$ cat config.mk
export PLATFORM = ihp-sg13g2
export DESIGN_NAME = gate_truth_table_sequencer
export DESIGN_NICKNAME = d
export VERILOG_FILES = /design/src/rtl/gate_truth_table_sequencer.sv
export SDC_FILE = /design/constraint.sdc
export NUM_CORES = 1
export LEC_CHECK = 0
export BUFFER_PORTS_ARGS = -buffer_cell sg13g2_buf_2
export CAP_MARGIN = 20
export CORE_MARGIN = 20
export CORE_UTILIZATION = 52
export CTS_CLUSTER_SIZE = 8
export DETAILED_ROUTE_END_ITERATION = 10
export PLACE_DENSITY = 0.75
export SLEW_MARGIN = 40
export SYNTH_ARGS = -nofsm -noshare
export SYNTH_HDL_FRONTEND = slang
export SYNTH_SLANG_ARGS = --single-unit
export TNS_END_PERCENT = 10
$ cat constraint.sdc
create_clock -name clk -period 2.1 [get_ports clk]
set_clock_uncertainty 0.2 [all_clocks]
set_input_delay 0.42 -clock clk [delete_from_list [all_inputs] [get_ports clk]]
set_output_delay 0.42 -clock clk [all_outputs]
set_load 0.02 [all_outputs]
$ cat src/rtl/gate_truth_table_sequencer.sv
// Self-test controller that walks an external 3-input gate through all eight
// input vectors, captures its response and grades it against a known table.
module gate_truth_table_sequencer #(
   parameter int         SETTLE_CYCLES = 2,
   parameter logic [7:0] EXPECTED      = 8'h31
) (
   input  logic       clk,
   input  logic       rst,
   input  logic       start,
   input  logic       abort,
   input  logic       y,
   output logic       a,
   output logic       b,
   output logic       c,
   output logic       busy,
   output logic       done,
   output logic       pass,
   output logic [3:0] mismatch_cnt,
   output logic [7:0] truth_table
);

   localparam int              CNT_W    = (SETTLE_CYCLES > 1) ? $clog2(SETTLE_CYCLES) : 1;
   localparam logic [CNT_W-1:0] CNT_LAST = CNT_W'(SETTLE_CYCLES - 1);

   typedef enum logic [1:0] {
      IDLE,
      SETTLE,
      SAMPLE,
      DONE
   } state_t;

   state_t           state;
   state_t           state_next;
   logic [2:0]       idx;
   logic [CNT_W-1:0] cnt;
   logic [7:0]       final_table;
   logic [7:0]       final_diff;
   logic [3:0]       final_mismatch;
   logic             launch;

   assign launch = start && !abort;

   always_ff @(posedge clk or posedge rst) begin
      if (rst) begin
         state <= IDLE;
      end else begin
         state <= state_next;
      end
   end

   // Abort wins over everything while sweeping; DONE always lasts one cycle.
   always_comb begin
      state_next = state;
      case (state)
         IDLE: begin
            if (launch) state_next = SETTLE;
         end
         SETTLE: begin
            if (abort)                  state_next = IDLE;
            else if (cnt == CNT_LAST)   state_next = SAMPLE;
         end
         SAMPLE: begin
            if (abort)                  state_next = IDLE;
            else if (idx == 3'd7)       state_next = DONE;
            else                        state_next = SETTLE;
         end
         DONE: begin
            state_next = IDLE;
         end
         default: state_next = IDLE;
      endcase
   end

   always_comb begin
      busy      = 1'b0;
      done      = 1'b0;
      {a, b, c} = 3'b000;
      case (state)
         SETTLE, SAMPLE: begin
            busy      = 1'b1;
            {a, b, c} = idx;
         end
         DONE: begin
            done = 1'b1;
         end
         default: begin
         end
      endcase
   end

   // The last vector's y is folded in directly so the verdict lands with DONE.
   always_comb begin
      final_table    = {y, truth_table[6:0]};
      final_diff     = final_table ^ EXPECTED;
      final_mismatch = 4'd0;
      for (int i = 0; i < 8; i++) begin
         final_mismatch = final_mismatch + {3'b000, final_diff[i]};
      end
   end

   always_ff @(posedge clk or posedge rst) begin
      if (rst) begin
         idx          <= 3'd0;
         cnt          <= '0;
         truth_table  <= 8'h00;
         pass         <= 1'b0;
         mismatch_cnt <= 4'd0;
      end else begin
         case (state)
            IDLE: begin
               if (launch) begin
                  idx          <= 3'd0;
                  cnt          <= '0;
                  truth_table  <= 8'h00;
                  pass         <= 1'b0;
                  mismatch_cnt <= 4'd0;
               end
            end
            SETTLE: begin
               if (abort) begin
                  pass <= 1'b0;
               end else if (cnt != CNT_LAST) begin
                  cnt <= cnt + 1'b1;
               end
            end
            SAMPLE: begin
               if (abort) begin
                  pass <= 1'b0;
               end else begin
                  truth_table[idx] <= y;
                  cnt              <= '0;
                  if (idx == 3'd7) begin
                     pass         <= (final_table == EXPECTED);
                     mismatch_cnt <= final_mismatch;
                  end else begin
                     idx <= idx + 3'd1;
                  end
               end
            end
            default: begin
            end
         endcase
      end
   end

endmodule
$ cat ihp-sg13g2_excerpts/config.mk
# Some lines of ihp-sg13g2/config.mk
# The design's config.mk overrides what is set with ?=.
export DONT_USE_CELLS += \
sg13g2_lgcp_1 \
sg13g2_sighold \
sg13g2_slgcp_1 \
sg13g2_dfrbp_2
export IO_PLACER_V ?= Metal2
export IO_PLACER_H ?= Metal3
export MIN_ROUTING_LAYER    ?= Metal2
export MAX_ROUTING_LAYER    ?= Metal5
$ cat ihp-sg13g2_excerpts/tech.lef
# Some lines of ihp-sg13g2/lef/sg13g2_tech.lef
LAYER Metal1
  TYPE ROUTING ;
  DIRECTION HORIZONTAL ;
  PITCH 0.42 ;
  WIDTH 0.16 ;
END Metal1
LAYER Metal2
  TYPE ROUTING ;
  DIRECTION VERTICAL ;
  PITCH 0.48 ;
  WIDTH 0.20 ;
END Metal2
LAYER Metal3
  TYPE ROUTING ;
  DIRECTION HORIZONTAL ;
  PITCH 0.42 ;
  WIDTH 0.20 ;
END Metal3
LAYER Metal4
  TYPE ROUTING ;
  DIRECTION VERTICAL ;
  PITCH 0.48 ;
  WIDTH 0.20 ;
END Metal4
LAYER Metal5
  TYPE ROUTING ;
  DIRECTION HORIZONTAL ;
  PITCH 0.42 ;
  WIDTH 0.20 ;
END Metal5
# Some lines of ihp-sg13g2/lef/sg13g2_stdcell.lef
SITE CoreSite
  CLASS CORE ;
  SIZE 0.48 BY 3.78 ;
END CoreSite
$ cat ihp-sg13g2_excerpts/setRC.tcl
# Some lines of ihp-sg13g2/setRC.tcl
# kohm/um and pF/um, for estimates until the routed wires are extracted.
set_layer_rc -layer Metal2 -resistance 2.53519E-03 -capacitance 1.69121E-04
set_layer_rc -layer Metal3 -resistance 1.54329E-03 -capacitance 1.82832E-04
set_layer_rc -layer Metal4 -resistance 6.31424E-04 -capacitance 1.66454E-04
set_layer_rc -layer Metal5 -resistance 6.84051E-04 -capacitance 8.57431E-05
set_wire_rc -signal -resistance 2.07259E-03 -capacitance 1.73072E-04
set_wire_rc -clock -resistance 2.48603E-03 -capacitance 1.44812E-04
$ cat ihp-sg13g2_excerpts/cells.lib
/* Parts of the Liberty data used for synthesis and timing (excerpt, values as in the source). It
   holds, for a selection of cell families, the type with the most instances after synthesis of the
   first run. It also covers part of the worst setup path after synthesis of the first run. Some of
   that path's arcs have their delay table, with only the index points near the path's slews and
   loads. Of an arc's conditions, only those that set its delay on the path are kept. Further tables
   are examples, with their first few index points only. Everything else is left out. */
/* ihp-sg13g2/lib/sg13g2_stdcell_typ_1p20V_25C.lib */
library (sg13g2_stdcell_typ_1p20V_25C) {
  delay_model : table_lookup;
  capacitive_load_unit (1,pf);
  leakage_power_unit : "1pW";
  time_unit : "1ns";
  voltage_unit : "1V";
  input_threshold_pct_fall : 50;
  input_threshold_pct_rise : 50;
  nom_temperature : 25;
  nom_voltage : 1.2;
  output_threshold_pct_fall : 50;
  output_threshold_pct_rise : 50;
  slew_lower_threshold_pct_fall : 20;
  slew_lower_threshold_pct_rise : 20;
  slew_upper_threshold_pct_fall : 80;
  slew_upper_threshold_pct_rise : 80;
  operating_conditions (sg13g2_stdcell_typ_1p20V_25C) {
    process : 1;
    temperature : 25;
    voltage : 1.2;
  }
  power_lut_template (POWER_7x7ds1) {
    variable_1 : input_transition_time;
    variable_2 : total_output_net_capacitance;
  }
  lu_table_template (TIMING_DELAY_7x7ds1) {
    variable_1 : input_net_transition;
    variable_2 : total_output_net_capacitance;
  }
  power_lut_template (passive_POWER_7x1ds1) {
    variable_1 : input_transition_time;
  }
  cell (sg13g2_a22oi_1) {
    area : 10.8486;
    pin (Y) {
      direction : "output";
      function : "!((A1*A2)+(B1*B2))";
      timing () {
        related_pin : "B1";
        timing_sense : negative_unate;
        timing_type : combinational;
        when : "(A1 * !A2)";
        cell_rise (TIMING_DELAY_7x7ds1) {
          index_1 ("0.0186, 0.0966, 0.174");
          index_2 ("0.001, 0.0234");
          values ( \
            "0.0570122, 0.189285", \
            "0.0875936, 0.225227", \
            "0.108453, 0.259634" \
          );
        }
      }
    }
    pin (A1) {
      direction : "input";
      capacitance : 0.00310361;
      rise_capacitance : 0.00308057;
      fall_capacitance : 0.00312665;
    }
    pin (A2) {
      direction : "input";
      capacitance : 0.00309569;
      rise_capacitance : 0.00314706;
      fall_capacitance : 0.00304433;
    }
    pin (B1) {
      direction : "input";
      capacitance : 0.00303787;
      rise_capacitance : 0.00317505;
      fall_capacitance : 0.0029007;
    }
    pin (B2) {
      direction : "input";
      capacitance : 0.00301539;
      rise_capacitance : 0.00307879;
      fall_capacitance : 0.002952;
    }
  }
  cell (sg13g2_buf_8) {
    area : 23.5872;
    pin (X) {
      direction : "output";
      function : "A";
      timing () {
        related_pin : "A";
        timing_sense : positive_unate;
        timing_type : combinational;
        cell_fall (TIMING_DELAY_7x7ds1) {
          index_1 ("0.0186, 0.0966, 0.174");
          index_2 ("0.001, 0.1872");
          values ( \
            "0.0630408, 0.128584", \
            "0.100198, 0.166951", \
            "0.124937, 0.193854" \
          );
        }
      }
    }
    pin (A) {
      direction : "input";
      capacitance : 0.00856578;
      rise_capacitance : 0.00870885;
      fall_capacitance : 0.00842272;
    }
  }
  cell (sg13g2_dfrbpq_1) {
    area : 48.9888;
    cell_leakage_power : 510.516;
    pin (Q) {
      direction : "output";
      function : "IQ";
    }
    pin (CLK) {
      direction : "input";
      capacitance : 0.00276968;
      rise_capacitance : 0.00296935;
      fall_capacitance : 0.00253673;
      internal_power () {
        rise_power (passive_POWER_7x1ds1) {
          index_1 ("0.0186, 0.0966, 0.174");
          values ( \
            "0.0110468, 0.0106605, 0.0106869" \
          );
        }
      }
    }
    pin (D) {
      direction : "input";
      capacitance : 0.00141962;
      rise_capacitance : 0.00140953;
      fall_capacitance : 0.00142972;
    }
    pin (RESET_B) {
      direction : "input";
      capacitance : 0.00508666;
      rise_capacitance : 0.00509659;
      fall_capacitance : 0.00507838;
    }
    ff (IQ,IQN) {
      clear : "RESET_B'";
      clocked_on : "CLK";
      next_state : "D";
    }
  }
  cell (sg13g2_inv_1) {
    area : 5.4432;
    cell_leakage_power : 63.0032;
    pin (Y) {
      direction : "output";
      function : "!(A)";
    }
    pin (A) {
      direction : "input";
      capacitance : 0.00286745;
      rise_capacitance : 0.0029192;
      fall_capacitance : 0.00281571;
    }
  }
  cell (sg13g2_mux2_1) {
    area : 18.144;
    pin (X) {
      direction : "output";
      function : "(!S*A0)+(S*A1)";
      timing () {
        related_pin : "S";
        timing_sense : negative_unate;
        timing_type : combinational;
        when : "(A0 * !A1)";
        cell_fall (TIMING_DELAY_7x7ds1) {
          index_1 ("0.174, 0.3294");
          index_2 ("0.001, 0.0234");
          values ( \
            "0.193266, 0.259153", \
            "0.223782, 0.289763" \
          );
        }
      }
    }
    pin (A0) {
      direction : "input";
      capacitance : 0.00278055;
      rise_capacitance : 0.00282301;
      fall_capacitance : 0.00273808;
    }
    pin (A1) {
      direction : "input";
      capacitance : 0.00288461;
      rise_capacitance : 0.0029269;
      fall_capacitance : 0.00284232;
    }
    pin (S) {
      direction : "input";
      capacitance : 0.00505031;
      rise_capacitance : 0.00509659;
      fall_capacitance : 0.00500403;
    }
  }
  cell (sg13g2_nand3_1) {
    area : 9.072;
    cell_leakage_power : 87.1848;
    pin (Y) {
      direction : "output";
      function : "!(A*B*C)";
      timing () {
        related_pin : "C";
        timing_sense : negative_unate;
        timing_type : combinational;
        cell_fall (TIMING_DELAY_7x7ds1) {
          index_1 ("0.0186, 0.0966");
          index_2 ("0.001, 0.0234");
          values ( \
            "0.0571511, 0.192513", \
            "0.0828929, 0.223763" \
          );
        }
      }
    }
    pin (A) {
      direction : "input";
      capacitance : 0.00287977;
      rise_capacitance : 0.00291574;
      fall_capacitance : 0.0028438;
    }
    pin (B) {
      direction : "input";
      capacitance : 0.00300949;
      rise_capacitance : 0.00311491;
      fall_capacitance : 0.00290407;
    }
    pin (C) {
      direction : "input";
      capacitance : 0.00297917;
      rise_capacitance : 0.00310025;
      fall_capacitance : 0.00285809;
    }
  }
  cell (sg13g2_nor2_1) {
    area : 7.2576;
    cell_leakage_power : 82.9235;
    pin (Y) {
      direction : "output";
      function : "!(A+B)";
    }
    pin (A) {
      direction : "input";
      capacitance : 0.00304068;
      rise_capacitance : 0.00301218;
      fall_capacitance : 0.00306918;
    }
    pin (B) {
      direction : "input";
      capacitance : 0.00291906;
      rise_capacitance : 0.00299277;
      fall_capacitance : 0.00284534;
    }
  }
  cell (sg13g2_o21ai_1) {
    area : 9.072;
    cell_leakage_power : 126.64;
    pin (Y) {
      direction : "output";
      function : "!((A1+A2)*B1)";
      internal_power () {
        related_pin : "B1";
        rise_power (POWER_7x7ds1) {
          index_1 ("0.0186, 0.0966, 0.174");
          index_2 ("0.001, 0.0234");
          values ( \
            "0.00172614, 0.00224959", \
            "0.00156982, 0.00200902", \
            "0.00172095, 0.00186158" \
          );
        }
      }
    }
    pin (A1) {
      direction : "input";
      capacitance : 0.00337155;
      rise_capacitance : 0.00346418;
      fall_capacitance : 0.00327892;
    }
    pin (A2) {
      direction : "input";
      capacitance : 0.0033406;
      rise_capacitance : 0.00352754;
      fall_capacitance : 0.00315366;
    }
    pin (B1) {
      direction : "input";
      capacitance : 0.00320963;
      rise_capacitance : 0.00329962;
      fall_capacitance : 0.00311964;
    }
  }
  cell (sg13g2_xnor2_1) {
    area : 14.5152;
    pin (Y) {
      direction : "output";
      function : "!(A^B)";
      timing () {
        related_pin : "A";
        timing_sense : non_unate;
        timing_type : combinational;
        cell_rise (TIMING_DELAY_7x7ds1) {
          index_1 ("0.0966, 0.174, 0.3294");
          index_2 ("0.001, 0.0234, 0.039");
          values ( \
            "0.0819378, 0.218583, 0.308879", \
            "0.0990472, 0.246367, 0.337443", \
            "0.12188, 0.295512, 0.392438" \
          );
        }
      }
      timing () {
        related_pin : "B";
        timing_sense : non_unate;
        timing_type : combinational;
        cell_rise (TIMING_DELAY_7x7ds1) {
          index_1 ("0.0186, 0.0966, 0.174, 0.3294");
          index_2 ("0.001, 0.0234, 0.039");
          values ( \
            "0.04714, 0.18021, 0.270233", \
            "0.0754391, 0.216223, 0.306536", \
            "0.0931871, 0.250497, 0.341779", \
            "0.117208, 0.310498, 0.410206" \
          );
        }
      }
    }
    pin (A) {
      direction : "input";
      capacitance : 0.00562179;
      rise_capacitance : 0.00565498;
      fall_capacitance : 0.0055886;
    }
    pin (B) {
      direction : "input";
      capacitance : 0.00508831;
      rise_capacitance : 0.00510961;
      fall_capacitance : 0.00506701;
    }
  }
}
=== Word level (Yosys, flattened, before mapping) ===
Cells that the tools add are included.
Widths: inputs -> output; s select.

* Add/subtract/negate cells: 9
* Magnitude comparators: 2
* Equal/unequal tests: 13
* Multiplexer cells: 34
* Bitwise gates (word level): 1
* Reductions and logical operators: 13

{| class="wikitable"
|+ Operators by type and width
! operator !! number
|-
| $add 4x1->4 || 4
|-
| $mux 8 || 2
|-
| $pmux 8 s2 || 1
|-
| $reduce_and 4->1 || 4
|-
| $mux 1 || 13
|-
| $mux 4 || 3
|-
| $ne 2x2->1 const B || 6
|-
| $mux 2 || 5
|-
| $mux 3 || 3
|-
| $bwmux 8 || 1
|-
| $eq 8x6->1 const B || 1
|-
| $pmux 2 s4 || 1
|-
| $pmux 4 s2 || 1
|-
| $ne 3x3->1 const B || 2
|-
| $pmux 1 s3 || 2
|-
| $pmux 3 s2 || 1
|-
| $add 3x1->4 || 1
|-
| $eq 2x2->1 const B || 2
|-
| $lt 3x4->1 const B || 1
|-
| $add 2x1->3 || 1
|-
| $add 3x1->3 const B || 1
|-
| $demux 1 s3 || 1
|-
| $eq 3x3->1 const B || 1
|-
| $ge 3x1->1 const B || 1
|-
| 12 further kinds || 13
|}

* Flip-flop bits (word level): 19
* Input port bits: 5
* Output and inout bits: 18
* Word-level logic and storage cells: 78

=== Depth between registers and ports, before layout ===
Gate-level depths: netlist of the first run.

* Depth after elaboration: 11
* Gate-level depth with buffers: 7
* Mapped depth without buffers: 6

=== Least setup slack after synthesis of the first run ===
No wires, ideal clock.

* Path type: input port to flip-flop
* Start: input y
* End: register mismatch_cnt[1]
* Library setup time: 0.126 ns
* Arrival time: 1.453 ns
* Data required time: 1.774 ns
* Path slack: 0.321 ns
* Cell stages on the path: 7
* Path buffers: 1
* Cell sequence: buf_8 > xnor2_1 > xnor2_1 > xnor2_1 > mux2_1 > a22oi_1 > nand3_1

* Longest elaborated chain between the ends: 4

{| class="wikitable"
|+ RTL lines
! what !! RTL line !! text
|-
| start: declaration || 11 || <nowiki>input logic y,</nowiki>
|-
| $add 4x1->4 || 97 || <nowiki>final_mismatch = final_mismatch + {3'b000, final_diff[i]};</nowiki>
|-
| $mux 4 || 132 || <nowiki>if (idx == 3'd7) begin</nowiki>
|-
| $mux 4 || 127 || <nowiki>if (abort) begin</nowiki>
|-
| $pmux 4 s2 || 109 || <nowiki>case (state)</nowiki>
|-
| end signal: assignment || 134 || <nowiki>mismatch_cnt <= final_mismatch;</nowiki>
|-
| end: declaration || 18 || <nowiki>output logic [3:0] mismatch_cnt,</nowiki>
|}

Every way passes these cells. The select of a mux whose other input is x is not followed.
A chain may end at the register's enable or synchronous reset.

=== Worst setup path in the final report of the first run ===
* Start: register state[0]
* End: output a

* Longest elaborated chain between the ends: 3
* Elaborated cells on any way between the ends: 4
* Those cells by class: 2 x eq/ne; 1 x mux; 1 x reduce/logical

{| class="wikitable"
|+ RTL lines
! what !! RTL line !! text
|-
| start: declaration || 32 || <nowiki>state_t state;</nowiki>
|-
| start signal: assignment || 47 || <nowiki>state <= state_next;</nowiki>
|-
| $eq 2x1->1 / $eq 2x2->1 (equally long branches) || 78 || <nowiki>case (state)</nowiki>
|-
| $reduce_or 2->1 * || 78 ||
|-
| $mux 1 * || 78 ||
|-
| end: declaration || 12 || <nowiki>output logic a,</nowiki>
|}

Every way passes the cells marked *; elsewhere a longest branch is shown, timed or not.

=== The excerpt's cells in the synthesized netlist of the first run ===
{| class="wikitable"
|+ Instances and area
! cell !! number !! area of all instances (µm²)
|-
| dfrbpq_1 || 19 || 930.8
|-
| o21ai_1 || 18 || 163.3
|-
| nand3_1 || 15 || 136.1
|-
| inv_1 || 14 || 76.2
|-
| nor2_1 || 12 || 87.1
|-
| a22oi_1 || 9 || 97.6
|-
| xnor2_1 || 7 || 101.6
|-
| mux2_1 || 5 || 90.7
|-
| buf_8 || 2 || 47.2
|-
| types not in the excerpt (18) || 66 || 645.9
|-
| total || 167 || 2376.5
|}

=== Worst setup path after synthesis of the first run, arc by arc ===
No wires, ideal clock.

* Path type: input port to flip-flop
* Arrival at the input port: 0.4200 ns

{| class="wikitable"
|+ Arc by arc
! cell !! timing arc !! edge in and out !! input transition (ns) !! load capacitance (pF) !! arc delay (ns)
|-
| buf_8 || A -> X || fall -> fall || 0.0000 || 0.0284 || 0.0638
|-
| xnor2_1 || B -> Y || fall -> rise || 0.0256 || 0.0080 || 0.0916
|-
| xnor2_1 || B -> Y || rise -> rise || 0.1113 || 0.0285 || 0.2525
|-
| xnor2_1 || A -> Y || rise -> rise || 0.2638 || 0.0218 || 0.2633
|-
| mux2_1 || S -> X || rise -> fall || 0.2276 || 0.0029 || 0.2094
|-
| a22oi_1 || B1 -> Y || fall -> rise || 0.0360 || 0.0031 || 0.0764
|-
| nand3_1 || C -> Y || rise -> fall || 0.0687 || 0.0014 || 0.0764
|}

* Arrival time: 1.4532 ns
* Data required time: 1.7742 ns
* Path slack: 0.3210 ns

==> run metrics, run 1 <==
status complete, no violations; post-cts resize count 0; Detailed Routing Iterations Pass 1 4; Hold Vio Cnt, Final 0; Hold Path Class reg2reg; num rows 17; Avg Inst Size Synth 14.2 µm²; vias in the first global route 1211; Final Critical Period 1.66 ns; power share of the sequential group 70.2%; first-pass GRT wire length 7150 µm; dpl cells 194; Finish-stage setup viols 0; drt wl/cell 22.2 µm; 1st-iter DRT viols 54; worst-margin pin slew 0.322 ns; HPWL Detailed 3500 µm; Mapped Cells 167; pin count of the biggest net entering global routing 9; Seq cells post-synth 19; IO buf count 22; final core utilization 60.9%; nets@finish 206; crit path from state[0]; io pins 23; Leak 118 nW; share of the yosys chip area belonging to registers 39.2%; Max VDD drop 2.30 mV; number of vias per cell 6.32; syn_nets 172; Final GP Congestion 0.511; Post-Route WL 4440 µm; cell area after synthesis 2380 µm²; clock share of power 16.8%; number of diodes 0; largest buffer count on any clock path 2; Via Count 1263; Worst-Skew Late Latency 0.19 ns; most frequent cells in the layout 27 x buf_2, 19 x dfrbpq_1, 18 x o21ai_1; Area Growth Syn to Fin 10.7%; Fin Setup TNS 0 ns; R2R Path Start truth_table[0]; Hold-fix buffers, CTS 0; Worst slew margin 87.2%; Die H 108 µm; Req. time, crit path 1.48 ns; post-route ant nets 0; TritonCTS clock tree built; critical path type reg2out; GRT overflow 0; Sw Pwr 0.148 mW; RSZ-0062 raised after global routing no; Hold Startpoint mismatch_cnt[3]; Setup Fix Bufs, Post-CTS 0; core area 4320 µm²; Initial Util 55.0%; Final Cycle Share 79.0%; max frequency 603 MHz; internal cell power 0.596 mW; DRC errors left 0; total track usage 5.66%; distinct cell type count after synthesis 27; Die Area 11600 µm²; commonest non-fill, non-tap cell in the layout buf_2; max-slew violations 0; CTS H-tree lvls 2; critical path arrival 1.04 ns; Fin Hold WS 0.0938 ns; crit start category flop; pins over their fanout limit 0; power density over the cells 283 nW/µm²; Most used DFF post-synth dfrbpq_1; Die X 108 µm; Post-Layout Cell Count 200; total CTS buffers 5; Worst setup EP type output port; max-cap check violation count 0; Sink Count 19; critical path fanouts, max 7; Comb power frac 13.0%; Yosys Warn Count 1; share of layout cells above drive strength 1 14.5%; switch share 19.9%; # Taps 0; clk slew on worst S/H paths 0.06 ns; Root Buffer buf_2; initial antenna violation count 0
metal layers:
layer	vias to the layer above	wire [µm]	global-route usage, %
Metal5	-	0	0
Metal3	27	1730	7.84
Metal1	660	-	-
Metal2	576	2600	15.9
Metal4	0	114	0
flip-flops by register name (all words and copies together) (netlist names):
signal / cells
pass: 1
cnt: 1
idx: 3
truth_table: 8
state: 2
mismatch_cnt: 4
worst paths after layout:
check	to	slack (ns)	cells past startpoint
min reg2reg	mismatch_cnt[3]	0.09	2
min in group asynchronous	cnt	0.39	2
min	mismatch_cnt[3]	0.09	2
max reg2reg	mismatch_cnt[1]	0.54	5
max	a	0.44	5
max in group asynchronous	truth_table[0]	1.01	3
power groups by stage:
stage                     combinational (mW)  sequential [mW]  clock, mW
final                                 0.0968            0.522      0.125
after global routing                   0.106            0.524      0.143
after CTS                             0.0969            0.522      0.129
after detailed placement              0.0963            0.530          0
after global placement                0.0931            0.530          0
after floorplan                       0.0743            0.526          0
worst max-delay path, stage by stage (launching register included):
cell and delay (ns):
dfrbpq_1 0.26, inv_1 0.08, nor2_1 0.16, or2_1 0.15, and2_1 0.10, buf_2 0.10
kinds of logic after synthesis:
logic type                Yosys count  share of synthesized area (%)
DFF                                19                           39.2
xor gates and xnor gates            8                           4.89
muxes                               6                           4.66
buffers and inverters              21                           6.72
AOI/OAI and AO/OA                  34                           14.6
and+or+nand+nor                    79                           30.0
metrics by stage:
stage / setup slack, ns / power (mW) / cell area, µm²
after floorplan: 0.321 / 0.601 / 2380
after global placement: 0.375 / 0.623 / 2580
after detailed placement: 0.337 / 0.626 / 2580
after CTS: 0.439 / 0.748 / 2630
after global routing: 0.356 / 0.773 / 2630
final: 0.441 / 0.744 / 2630
Yosys cell counts (all sizes together), types with 3 or more instances:
master,instances,area (µm²)
inv,14,76.2
xnor2,7,102
buf,7,83.5
and2,5,45.4
dfrbpq,19,931
nor2b,7,63.5
nand3,15,136
a21o,3,38.1
nand3b,4,50.8
nor2,13,98.0
a22oi,9,97.6
nand2,13,94.3
o21ai,18,163
nand2b,8,72.6
or2,4,36.3
nand4,5,54.4
mux2,6,111
final cells by class:
class / count / area, µm²
clock buffers: 5 / 45.4
clock inverters: 1 / 5.44
fillers: 234 / 1690
inverters: 14 / 76.2
multi-input cells: 127 / 1290
flip-flops and latches: 19 / 931
repair buffers: 34 / 287
Power figures use the tool's default switching activity.
==> run 2: changes to the inputs <==
- CORE_UTILIZATION: 52 -> 51
- PLACE_DENSITY: 0.75 -> 0.77
- clock period: 2.1 -> 1.5 ns (I/O delays scaled with it)
==> run metrics, run 2 (synthesized netlist as in run 1, its figures left out) <==
status complete, no violations; critical path type reg2reg; Multi-input gate area 1290 µm²; clk slew on worst S/H paths 0.06 ns; Area Growth Syn to Fin 14.8%; dpl cells 201; CTS H-tree lvls 2; HPWL Detailed 3860 µm; Fin Setup TNS 0 ns; Worst setup EP type flop; RSZ-0062 raised after global routing no; total CTS buffers 5; Detailed Routing Iterations Pass 1 4; Worst slew margin 90.8%; # fillers 252; Worst-Skew Late Latency 0.19 ns; Fin Hold WS 0.0896 ns; share of layout cells above drive strength 1 19.5%; GRT overflow 0; number of vias per cell 6.32; worst-margin pin slew 0.230 ns; Reg area 940 µm²; number of diodes 0; Metal4 wire len 147 µm; pin count of the biggest net entering global routing 9; DRC errors left 0; Die Area 11700 µm²; Root Buffer buf_2; Die H 108 µm; pins over their fanout limit 0; drt wl/cell 23.4 µm; power density over the cells 387 nW/µm²; Hold-fix buffers, CTS 0; Die X 108 µm; num rows 17; Max VDD drop 3.05 mV; IO buf count 22; Top reg by flops truth_table; critical path arrival 1.29 ns; Req. time, crit path 1.37 ns; Finish-stage setup viols 0; vias in the first global route 1310; Post-Layout Cell Count 210; Final Critical Period 1.42 ns; Initial Util 54.7%; Sink Count 19; max-slew violations 0; total track usage 5.95%; DRT Metal2 WL 2760 µm; most frequent cells in the layout 32 x buf_2, 18 x o21ai_1, 17 x buf_1; Hold Path Class reg2reg; Hold Vio Cnt, Final 0; initial antenna violation count 0; Final GP Congestion 0.515; total power 1.06 mW; crit start category flop; Final Cycle Share 94.8%; Top Registers truth_table: 8 flops, mismatch_cnt: 4 flops, idx: 3 flops; core area 4350 µm²; commonest non-fill, non-tap cell in the layout buf_2; max reg flops 8; first-pass GRT wire length 8110 µm; TritonCTS clock tree built; Leak 111 nW; Via Count 1327; # Taps 0; final core utilization 62.7%; io pins 23; largest buffer count on any clock path 2; critical path fanouts, max 7; Metal3 wire length 2010 µm; nets@finish 216; post-route ant nets 0; max frequency 703 MHz; 1st-iter DRT viols 107; max-cap check violation count 0; Post-Route WL 4910 µm
run 2: cell types whose count changed in the layout (fill, tap and decap cells not counted):
cell | before | now
nor2b_2 | 0 | 1
buf_1 | 12 | 17
dfrbpq_2 | 0 | 5
nor2_2 | 1 | 2
dfrbpq_1 | 19 | 14
nor2_1 | 12 | 11
nor2b_1 | 7 | 6
buf_2 | 27 | 32
run 2: power breakdown:
part           total (mW)  switching [mW]  internal, mW
logic               0.144          0.0849        0.0593
clock network       0.176           0.107        0.0683
registers           0.737          0.0227         0.715
run 2: final cells by class:
cell class	count	area share, %
timing repair buffer	44	13.5
clock buffer	5	1.66
inverter	14	2.79
clock inverter	1	0.199
sequential	19	34.4
multi-input combinational	127	47.4
run 2: path summary, 6_finish.rpt:
check	slack (ns)	endpoint	cells after the start	startpoint
max	0.08	mismatch_cnt[1]	7	truth_table[4]
min	0.09	mismatch_cnt[2]	2	mismatch_cnt[2]
max reg2reg	0.08	mismatch_cnt[1]	7	truth_table[4]
min reg2reg	0.09	mismatch_cnt[2]	2	mismatch_cnt[2]
max in group asynchronous	0.62	pass	3	rst
min in group asynchronous	0.21	idx[2]	2	rst
run 2: per-layer routing:
metal	vias to the layer above	global-route usage [%]	share of wire (%)
Metal3	38	8.07	41
Metal1	678	-	-
Metal4	0	0.324	3.0
Metal2	611	16.6	56
Metal5	-	0	0
run 2: through the flow:
stage,setup WS (ns),area [µm²]
detailed placement,-0.109,2640
CTS,0.00522,2690
global placement,-0.0203,2640
floorplan,-0.142,2400
finish,0.0780,2730
global route,0.00480,2730
run 2: repair_timing:
| action | CTS | global route |
|---|---|---|
| setup endpoints to repair | 4 | 6 |
| resized for setup | 2 | 6 |
| pin swaps | 0 | 7 |
| hold endpoints to repair | 0 | 0 |
| setup buffers | 0 | 3 |
run 2: critical path: stages, from the launching register on:
cell and delay (ns):
dfrbpq_2 0.20, xnor2_1 0.11, xnor2_1 0.14, buf_2 0.15, mux2_1 0.17, a22oi_1 0.13
nand4_1 0.14, nand3_1 0.07
==> run 3: changes to the inputs <==
==> constraint.sdc (replaced) <==
create_clock -name clk -period 1.5 [get_ports clk]
set_clock_uncertainty 0.2 [all_clocks]
set_input_delay 0.3 -clock clk [delete_from_list [all_inputs] [get_ports clk]]
set_output_delay 0.3 -clock clk [all_outputs]
set_load 0.05 [all_outputs]
==> run metrics, run 3 (synthesized netlist as in run 1, its figures left out) <==
Sink Count 19; clk slew on worst S/H paths 0.06 ns; total power 1.09 mW; crit path from truth_table[4]; Final Cycle Share 93.9%; Finish-stage setup viols 0; Top Registers truth_table: 8 flops, mismatch_cnt: 4 flops, idx: 3 flops; Final GP Congestion 0.531; initial antenna violation count 0; Worst slew margin 90.3%; IO buf count 22; # fillers 246; critical path arrival 1.29 ns; Top cell by count, worst path xnor2_1; io pins 23; num rows 17; Post-Layout Cell Count 214; critical path type reg2reg; cell family with most CP delay XOR/XNOR gates; first-pass GRT wire length 7870 µm; worst-margin pin slew 0.243 ns; largest buffer count on any clock path 2; number of vias per cell 6.20; most frequent cells in the layout 27 x buf_2, 23 x buf_1, 18 x o21ai_1; Final Critical Period 1.41 ns; Detailed Routing Iterations Pass 1 4; Largest stage delay, worst path 0.20 ns; max reg flops 8; Die X 108 µm; Multi-input gate area 1290 µm²; power density over the cells 394 nW/µm²; critical path fanouts, max 7; 1st-iter DRT viols 96; Root Buffer buf_2; Area Growth Syn to Fin 16.8%; Fin Hold WS 0.101 ns; Initial Util 54.7%; status complete, no violations; TritonCTS clock tree built; Post-DP Area 2640 µm²; post-route cell area 2780 µm²; crit start category flop; Req. time, crit path 1.38 ns; Die H 108 µm; drt wl/cell 22.7 µm; R2R Path Start truth_table[4]; GRT overflow 0; Slowest-stage cell, CP dfrbpq_2; worst path buffer plus inverter count 1; Post-Route WL 4870 µm; Reg area 940 µm²; pins over their fanout limit 0; Die Area 11700 µm²; Hold Vio Cnt, Final 0; max frequency 710 MHz; number of diodes 0; post-route ant nets 0; # Taps 0; DRC errors left 0; Hold Startpoint mismatch_cnt[2]; share of layout cells above drive strength 1 17.8%; commonest non-fill, non-tap cell in the layout buf_2; Top reg by flops truth_table; total CTS buffers 5; dpl cells 202; Worst setup EP type flop; RSZ-0062 raised after global routing yes; pin count of the biggest net entering global routing 9; Leak 109 nW; Max VDD drop 3.46 mV; Hold Path Class reg2reg; Via Count 1326; max-slew violations 0; HPWL Detailed 3870 µm; Worst-Skew Late Latency 0.20 ns; vias in the first global route 1329; total track usage 5.88%; dpl ws -0.0790 ns; setup ws final 0.0908 ns; nets@finish 218; critical path, cell by cell xnor2_1, xnor2_1, buf_2, mux2_1, a22oi_1, nand4_1, nand3_1; max-cap check violation count 0; CTS H-tree lvls 2; core area 4350 µm²
## run 3: changes by cell type in the layout (fill, tap and decap cells not counted), sizes merged
cell,change
buf,+4
## run 3: path summary, 6_finish.rpt
check | endpoint | slack, ns | cells past startpoint
worst min-delay path | mismatch_cnt[2] | 0.10 | 2
worst min register to register | mismatch_cnt[2] | 0.10 | 2
worst max register to register | mismatch_cnt[1] | 0.09 | 7
worst max-delay path | mismatch_cnt[1] | 0.09 | 7
min in group asynchronous | idx[0] | 0.23 | 2
max in group asynchronous | mismatch_cnt[2] | 0.55 | 3
## run 3: repair_timing
action,4_1_cts,5_1_grt
pin swaps,0,3
setup buffers,0,4
gates resized for setup,1,8
hold buffers,0,0
endpoints found under the setup margin,2,5
## run 3: routing by layer
layer	GRT usage (%)	routed length, µm	vias to the layer above
Metal5	0	0	-
Metal2	15.0	2470	595
Metal3	8.97	2150	48
Metal1	-	-	683
Metal4	0.364	250	0
## run 3: per-stage QoR
| stage | util [%] | TNS (ns) |
|---|---|---|
| 6_report | 63.8 | 0 |
| 4_1_cts | 62.3 | 0 |
| 5_1_grt | 63.8 | -0.00980 |
| 3_3_place_gp | 60.8 | -0.0296 |
| 2_1_floorplan | - | -0.446 |
| 3_5_place_dp | 60.8 | -0.143 |
## run 3: worst min-delay path: stages, from the launching register on
cell	delay [ns]
dfrbpq_1	0.19
nand2_1	0.04
o21ai_1	0.04
## run 3: final cells by class
class / instances / share of cell area (%)
multi-input cells: 127 / 46.5
flip-flops and latches: 19 / 33.9
repair buffers: 46 / 14.6
inverters: 14 / 2.75
clock buffers: 7 / 2.16
clock inverters: 1 / 0.196
## run 3: power by group
group,internal (mW),switching (mW)
clock network,0.0832,0.116
logic,0.0631,0.0957
registers,0.714,0.0209
